===== src/rtl/wb_stage.sv =====
// Write-back stage: MEM/WB pipeline register, load extraction, write-back mux,
// register-file write port and the 64-bit retired-instruction counter.
module wb_stage #(
   parameter int DATA_WIDTH = 32
) (
   input  logic                  clk,
   input  logic                  rst,
   input  logic                  stall,
   input  logic                  flush,
   input  logic                  mem_valid,
   input  logic                  mem_reg_write,
   input  logic [1:0]            mem_wb_sel,
   input  logic [2:0]            mem_funct3,
   input  logic [4:0]            mem_rd_addr,
   input  logic [DATA_WIDTH-1:0] mem_alu_result,
   input  logic [DATA_WIDTH-1:0] mem_pc_plus4,
   input  logic [DATA_WIDTH-1:0] mem_load_data,
   output logic                  wb_reg_write,
   output logic [4:0]            wb_rd_addr,
   output logic [DATA_WIDTH-1:0] wb_rd_data,
   output logic                  wb_load_misalign,
   output logic [63:0]           instret
);

   localparam logic [1:0] SEL_ALU  = 2'b00;
   localparam logic [1:0] SEL_LOAD = 2'b01;
   localparam logic [1:0] SEL_LINK = 2'b10;

   localparam logic [2:0] F3_LB  = 3'b000;
   localparam logic [2:0] F3_LH  = 3'b001;
   localparam logic [2:0] F3_LBU = 3'b100;
   localparam logic [2:0] F3_LHU = 3'b101;

   logic                  valid_p1;
   logic                  reg_write_p1;
   logic [1:0]            wb_sel_p1;
   logic [2:0]            funct3_p1;
   logic [4:0]            rd_addr_p1;
   logic [DATA_WIDTH-1:0] alu_result_p1;
   logic [DATA_WIDTH-1:0] pc_plus4_p1;
   logic [DATA_WIDTH-1:0] load_data_p1;
   logic [63:0]           instret_q;

   function automatic logic [DATA_WIDTH-1:0] extract_load(
      input logic [2:0]            funct3,
      input logic [1:0]            off,
      input logic [DATA_WIDTH-1:0] word
   );
      logic [7:0]  byte_v;
      logic [15:0] half_v;
      byte_v = 8'(word >> {off, 3'b000});
      half_v = off[1] ? word[31:16] : word[15:0];
      case (funct3)
         F3_LB:   extract_load = {{(DATA_WIDTH-8){byte_v[7]}}, byte_v};
         F3_LBU:  extract_load = {{(DATA_WIDTH-8){1'b0}}, byte_v};
         F3_LH:   extract_load = {{(DATA_WIDTH-16){half_v[15]}}, half_v};
         F3_LHU:  extract_load = {{(DATA_WIDTH-16){1'b0}}, half_v};
         default: extract_load = word;
      endcase
   endfunction

   // Byte loads never misalign; unlisted funct3 codes are treated as LW.
   function automatic logic is_misaligned(
      input logic [2:0] funct3,
      input logic [1:0] off
   );
      case (funct3)
         F3_LB, F3_LBU: is_misaligned = 1'b0;
         F3_LH, F3_LHU: is_misaligned = off[0];
         default:       is_misaligned = (off != 2'b00);
      endcase
   endfunction

   // MEM -> WB boundary
   always_ff @(posedge clk or negedge rst) begin
      if (!rst) begin
         valid_p1      <= 1'b0;
         reg_write_p1  <= 1'b0;
         wb_sel_p1     <= 2'b00;
         funct3_p1     <= 3'b000;
         rd_addr_p1    <= 5'd0;
         alu_result_p1 <= '0;
         pc_plus4_p1   <= '0;
         load_data_p1  <= '0;
         instret_q     <= 64'd0;
      end else begin
         if (valid_p1 && !stall)
            instret_q <= instret_q + 64'd1;
         if (flush) begin
            valid_p1 <= 1'b0;
         end else if (!stall) begin
            valid_p1      <= mem_valid;
            reg_write_p1  <= mem_reg_write;
            wb_sel_p1     <= mem_wb_sel;
            funct3_p1     <= mem_funct3;
            rd_addr_p1    <= mem_rd_addr;
            alu_result_p1 <= mem_alu_result;
            pc_plus4_p1   <= mem_pc_plus4;
            load_data_p1  <= mem_load_data;
         end
      end
   end

   logic [DATA_WIDTH-1:0] load_value;

   always_comb begin
      load_value       = extract_load(funct3_p1, alu_result_p1[1:0], load_data_p1);
      wb_load_misalign = valid_p1 && (wb_sel_p1 == SEL_LOAD) &&
                         is_misaligned(funct3_p1, alu_result_p1[1:0]);
      case (wb_sel_p1)
         SEL_LOAD: wb_rd_data = load_value;
         SEL_LINK: wb_rd_data = pc_plus4_p1;
         default:  wb_rd_data = alu_result_p1;
      endcase
      wb_reg_write = valid_p1 && reg_write_p1 && (rd_addr_p1 != 5'd0) && !wb_load_misalign;
      wb_rd_addr   = rd_addr_p1;
   end

   assign instret = instret_q;

endmodule


===== config.mk =====
export PLATFORM = asap7
export DESIGN_NAME = wb_stage
export DESIGN_NICKNAME = d
export VERILOG_FILES = /design/src/rtl/wb_stage.sv
export SDC_FILE = /design/constraint.sdc
export NUM_CORES = 1
export LEC_CHECK = 0
export ABC_AREA = 0
export BUFFER_PORTS_ARGS = -buffer_cell BUFx2_ASAP7_75t_R
export CAP_MARGIN = 20
export CORE_ASPECT_RATIO = 0.8
export CORE_MARGIN = 1.5
export CORE_UTILIZATION = 50
export CORNER = WC
export DETAILED_ROUTE_END_ITERATION = 10
export HOLD_SLACK_MARGIN = 15.0
export PLACE_DENSITY = 0.81
export RECOVER_POWER = 100
export SLEW_MARGIN = 20
export SYNTH_ARGS = -nofsm -noshare
export SYNTH_HDL_FRONTEND = slang
export SYNTH_SLANG_ARGS = --single-unit

===== constraint.sdc =====
# times in ps, capacitances in fF
create_clock -name clk -period 990 [get_ports clk]
set_input_delay 198 -clock clk [delete_from_list [all_inputs] [get_ports clk]]
set_output_delay 198 -clock clk [all_outputs]
set_load 5 [all_outputs]

Yosys cells after proc, flatten, opt, wreduce, memory -nomap -nowiden
Cells that the tools add are included.
W data, S select, Z words.
{ "classes": {"shift": 1, "n_mux": 6, "bitwise_logic": 2, "n_eq_ne": 6, "n_addsub": 1, "n_reduce_logical": 14} }
{ "ops": {"columns": ["cell", "count"], "rows": [
  ["$pmux W32 S4", 1],
  ["$add A64 B1 Y64 const B", 1],
  ["$pmux W32 S2", 1],
  ["$shr A32 B5 Y8", 1],
  ["$mux W16", 1],
  ["$eq A3 B3 Y1 const B", 2],
  ["$logic_and A1 B1 Y1", 6],
  ["$reduce_bool A5 Y1", 1],
  ["$reduce_or A2 Y1", 2],
  ["$eq A3 B1 Y1 const B", 1],
  ["$logic_not A3 Y1", 1],
  ["$eq A2 B1 Y1 const B", 1],
  ["$eq A2 B2 Y1 const B", 1],
  ["$logic_not A1 Y1", 2],
  ["$mux W1", 2],
  ["$ne A2 B1 Y1 const B", 1],
  ["$not A1 Y1", 2],
  ["$pmux W1 S2", 1],
  ["$reduce_and A2 Y1", 1],
  ["$reduce_bool A2 Y1", 1]
]} }
{ "word_totals": {"word_cells": 39, "inputBits": 112, "output_inout_bits": 103, "reg_bits": 172} }

Longest topological paths before layout
{ "logic_depth": {"ltp_word": 6, "mapped_depth": 9, "mapped_depth_nobuf": 6} }

Worst setup path before layout
OpenSTA, ideal clock, no wires.
{ "synth_path": {"path_kind": "register to output", "start": "register alu_result_p1[1]", "end": "output wb_rd_data[21]", "path_stages_with_launch": 8, "t_required_ps": 792.0, "path_buffers": 2, "slack_ps": 301.3, "t_arrival_ps": 490.7, "path_cell_list": "DFFASRHQNx1 -> BUFx2 -> OA211x2 -> OA211x2 -> OA21x2 -> INVx1 -> BUFx2 -> AOI221x1"} }
{ "synth_via": {"elab_chain_cells": 3, "elab_cells_between_ends": 4, "classes_between": "shift (1); mux (3)"} }
{ "synth_lines": {"columns": ["element", "line", "rtl"], "rows": [
  ["from (decl)", "39", "logic [DATA_WIDTH-1:0] alu_result_p1;"],
  ["from (signal assigned)", "97", "alu_result_p1 <= mem_alu_result;"],
  ["$shr A32 B5 Y8 or $mux W16 (tied branches)", "51, 52", null],
  ["$pmux W32 S4 *", "53", "case (funct3)"],
  ["$pmux W32 S2 *", "110", "case (wb_sel_p1)"],
  ["to (decl)", "20", "output logic [DATA_WIDTH-1:0] wb_rd_data,"]
]} }
Mark *: on every way between the ends. The rest lies on a longest branch, timed or not.

Final worst setup path
{ "layout_path": {"start": "register alu_result_p1[1]", "end": "output wb_rd_data[0]"} }
Same word-level chain as after synthesis.

==> impl_metrics.ini <==
[final_layout]
post_route_cells_drive_above_1_share_pct = 30.57
finalNetCount = 1414
final_design_area_no_fill_um2 = 164.7
instances_no_fill = 1423
multiInputGateArea_um2 = 62.66
layout-area-overhead-vs-synth_pct = 20.32
seqCellArea_um2 = 65.20
filler_cell_count = 1455
antenna-diode-count = 0

[critical_path]
timing.critical_path.max_delay_family = compound AO/OA/AOI/OAI gates
count_of_buffer_and_inverter_cells_on_the_critical_path = 2
slowest_delay_ps = 193
worstPathCellList = INVx2 > OA211x2 > AO221x1 > AO21x1 > OA21x2 > AO21x1 > BUFx2
critical_path_class = reg2out
cp_common_cell = AO21x1_ASAP7_75t_R
cp_arrival_ps = 739
reg2reg_slack_ps = 374
rr_worst_depth = 6
timing.critical_path.required_ps = 792
cp_slowest_cell = DFFASRHQNx1_ASAP7_75t_R
timing.critical_path.fanout_max = 23
r2r-end = instret[62]
timing.rr.start = instret[3]
critical_path.startpoint_type = register
worst_setup_path_end_kind = output pin

[synth]
synthArstFlopShare_pct = 100.0
synth.cell_area_um2 = 136.9
postSynth.topFlopCell = DFFASRHQNx1_ASAP7_75t_R
synth_cell_type_count = 30
post_synth_inst_count = 944
post-synth-top-area-fraction_pct = 47.63
ys_seq_elements = 172
ys_top_cells_by_area = DFFASRHQNx1_ASAP7_75t_R (48%), AO21x1_ASAP7_75t_R (9.1%), NOR2x1_ASAP7_75t_R (8.1%), XNOR2x2_ASAP7_75t_R (3.9%), INVx1_ASAP7_75t_R (3.1%)
synth_most_common_cell = DFFASRHQNx1_ASAP7_75t_R
leading_cell_types_by_count_after_synthesis = DFFASRHQNx1_ASAP7_75t_R (172), AO21x1_ASAP7_75t_R (143), NOR2x1_ASAP7_75t_R (126)
synth_warnings = 1
synth_seq_area_share_pct = 47.63
synth_top_cell_by_area = DFFASRHQNx1_ASAP7_75t_R
synth_area_per_cell_um2 = 0.1450

[hold_path]
worst_hold_startpoint = flush
worst_hold_path.num_cells = 2
min_path_type = in2reg
hold-path-endpoint = valid_p1

[timing]
fin_setup_tns_ps = 0
timing_hold_violations_final = 0
rsz0062_at_grt = false
relSlewSlack_pct = -71.43
final_max_slew_viol_count = 285
final_period_minus_worst_setup_slack_ps = 937.0
fin_ws_ps = 53.04
clock-skew-final_ps = 8.785
transition_time_at_the_pin_with_the_least_slew_margin_ps = 548.6
finalSetupViolCount = 0
achievable-frequency_ghz = 1.067
final_min_period_over_clock_period_pct = 94.64
hold_slack_ps = 85.44

[route]
detailroute.wirelength.m4_um = 542
count_of_unresolved_drc_violations_after_routing = 0
vias_per_cell = 7.379
m2_wl_um = 1241
m3WireLength_um = 1503
detail_route.wirelength_um = 3411
route.detailed.wl_per_inst_um = 2.397
detailroute.via_count = 10500
detail-route-antenna-nets = 0
drt-initial-drc-count = 380
drt_pre_antenna_iters = 4

[global_routing]
grt_max_degree = 79
grt_pass1_wl_um = 5088
globalRouteOverflowTotal = 0
grt_pass1_vias = 9182
gr-usage-all-layers_pct = 10.53

[run_status]
outcome = finished with violations
failed_checks = slew limit

[clocking]
cts_hold_buf = 0
clk_pin_slew_worst_paths_ps = 27
post-cts-setup-buffer-count = 0
clk-insertion-delay-late_ps = 127
htreeDepth = 4
cts_tree = built
clockRootBuffer = BUFx4_ASAP7_75t_R
ctsLongestPathBuffers = 2
cts_made_buffers = 17
cts_num_sinks = 172

[pwr]
vdd_ir_drop_max_mv = 1.164
power_density_nw_per_um2 = 2751
sequentialPowerShare_pct = 38.5
p_switching_mw = 0.1667
cell_internal_power_mw = 0.2850
total_leakage_power_nw = 1435
clockPowerShare_pct = 28.1
power.share.combinational_pct = 33.4
sw_frac_of_total_pct = 36.78

[run]
max_cap_violations = 0

[placement]
gp_congestion = 0.6176
dpl-instance-area_um2 = 159.6
detailed_place_hpwl_um = 2563
count_of_buffers_inserted_at_the_top_level_ports = 214
post-place-cells = 1387
preCtsSetupSlack_ps = 141.6

[floorplanning]
i_o_pin_total = 215
rows = 54
die_width_um = 21.50
start_util_pct = 50.84
placeableCoreArea_um2 = 269.3
floorplan.die_area_um2 = 382.7
die_h_um = 17.80
cell families after synthesis:
| logic type | count (synthesis) | synth area share [%] |
|---|---|---|
| AO/OA/AOI/OAI | 273 | 21.45 |
| XOR/XNOR | 36 | 4.239 |
| buffers and inverters | 160 | 6.561 |
| flip-flops | 172 | 47.63 |
| other | 1 | 0.03195 |
| AND/OR/NAND/NOR | 302 | 20.09 |
flip-flops by register name, indices dropped and copies added, names as in the netlist:
register / flops
load_data_p1: 32
wb_rd_addr: 5
pc_plus4_p1: 32
valid_p1: 1
reg_write_p1: 1
funct3_p1: 3
wb_sel_p1: 2
instret: 64
alu_result_p1: 32
area by class of cell:
| class | count | share of cell area (%) |
|---|---|---|
| well taps | 108 | 1.912 |
| inverters | 98 | 2.629 |
| multi-input cells | 611 | 38.05 |
| tie cells | 172 | 4.568 |
| flip-flops and latches | 172 | 39.59 |
| clock inverters | 8 | 0.4603 |
| repair buffers | 230 | 10.38 |
| clock buffers | 24 | 2.417 |
per-stage QoR:
step,total power [mW],util [%]
floorplan,0.2889,-
global placement,0.3242,59.28
detailed placement,0.3257,59.28
CTS,0.4520,61.04
global route,0.4674,61.17
finish,0.4531,61.17
how the worst max path moves through the flow:
stage                           from        endpoint  slack (ps)  depth (start not counted)
finish              alu_result_p1[1]   wb_rd_data[0]          53                          7
global route        alu_result_p1[1]   wb_rd_data[0]          30                          7
CTS                 alu_result_p1[1]   wb_rd_data[0]           2                          7
detailed placement  alu_result_p1[1]   wb_rd_data[1]         142                          7
global placement    alu_result_p1[1]   wb_rd_data[0]         150                          7
floorplan           alu_result_p1[1]  wb_rd_data[21]         301                          7
routing by layer:
metal  part of all wire [%]  GRT usage [%]  vias to the layer above
M2                       36          26.14                     5677
M5                      3.7          2.715                        0
M7                        0              0                        -
M1                        -              -                     3749
M6                        0              0                        0
M3                       44          18.52                      924
M4                       16          5.000                      150
cell usage in the layout, fill, tap and decap left out, types with 15 or more instances in the layout:
cell,n
AND3x1_ASAP7_75t_R,17
NOR2x1_ASAP7_75t_R,126
OA21x2_ASAP7_75t_R,22
INVx1_ASAP7_75t_R,95
AOI21x1_ASAP7_75t_R,17
BUFx2_ASAP7_75t_R,231
DFFASRHQNx1_ASAP7_75t_R,172
XNOR2x2_ASAP7_75t_R,33
OR4x1_ASAP7_75t_R,30
OAI21x1_ASAP7_75t_R,23
AOI221x1_ASAP7_75t_R,15
OA211x2_ASAP7_75t_R,23
AO21x1_ASAP7_75t_R,143
OR2x2_ASAP7_75t_R,17
TIEHIx1_ASAP7_75t_R,172
NAND2x1_ASAP7_75t_R,21
AND2x2_ASAP7_75t_R,33
OR3x1_ASAP7_75t_R,45
BUFx10_ASAP7_75t_R,17
power by group through the flow:
stage | Clock (mW) | Combinational, mW | Sequential (mW)
3_3_place_gp | 0 | 0.148 | 0.176
6_report | 0.127 | 0.151 | 0.175
4_1_cts | 0.128 | 0.150 | 0.174
5_1_grt | 0.134 | 0.158 | 0.176
3_5_place_dp | 0 | 0.149 | 0.176
2_1_floorplan | 0 | 0.117 | 0.172
timing repair:
action | 4_1_cts | 5_1_grt
gates resized for setup | 0 | 1
setup endpoints to repair | 0 | 7
endpoints found under the hold margin | 0 | 0
Note: power is estimated with default switching activity, not from simulation.
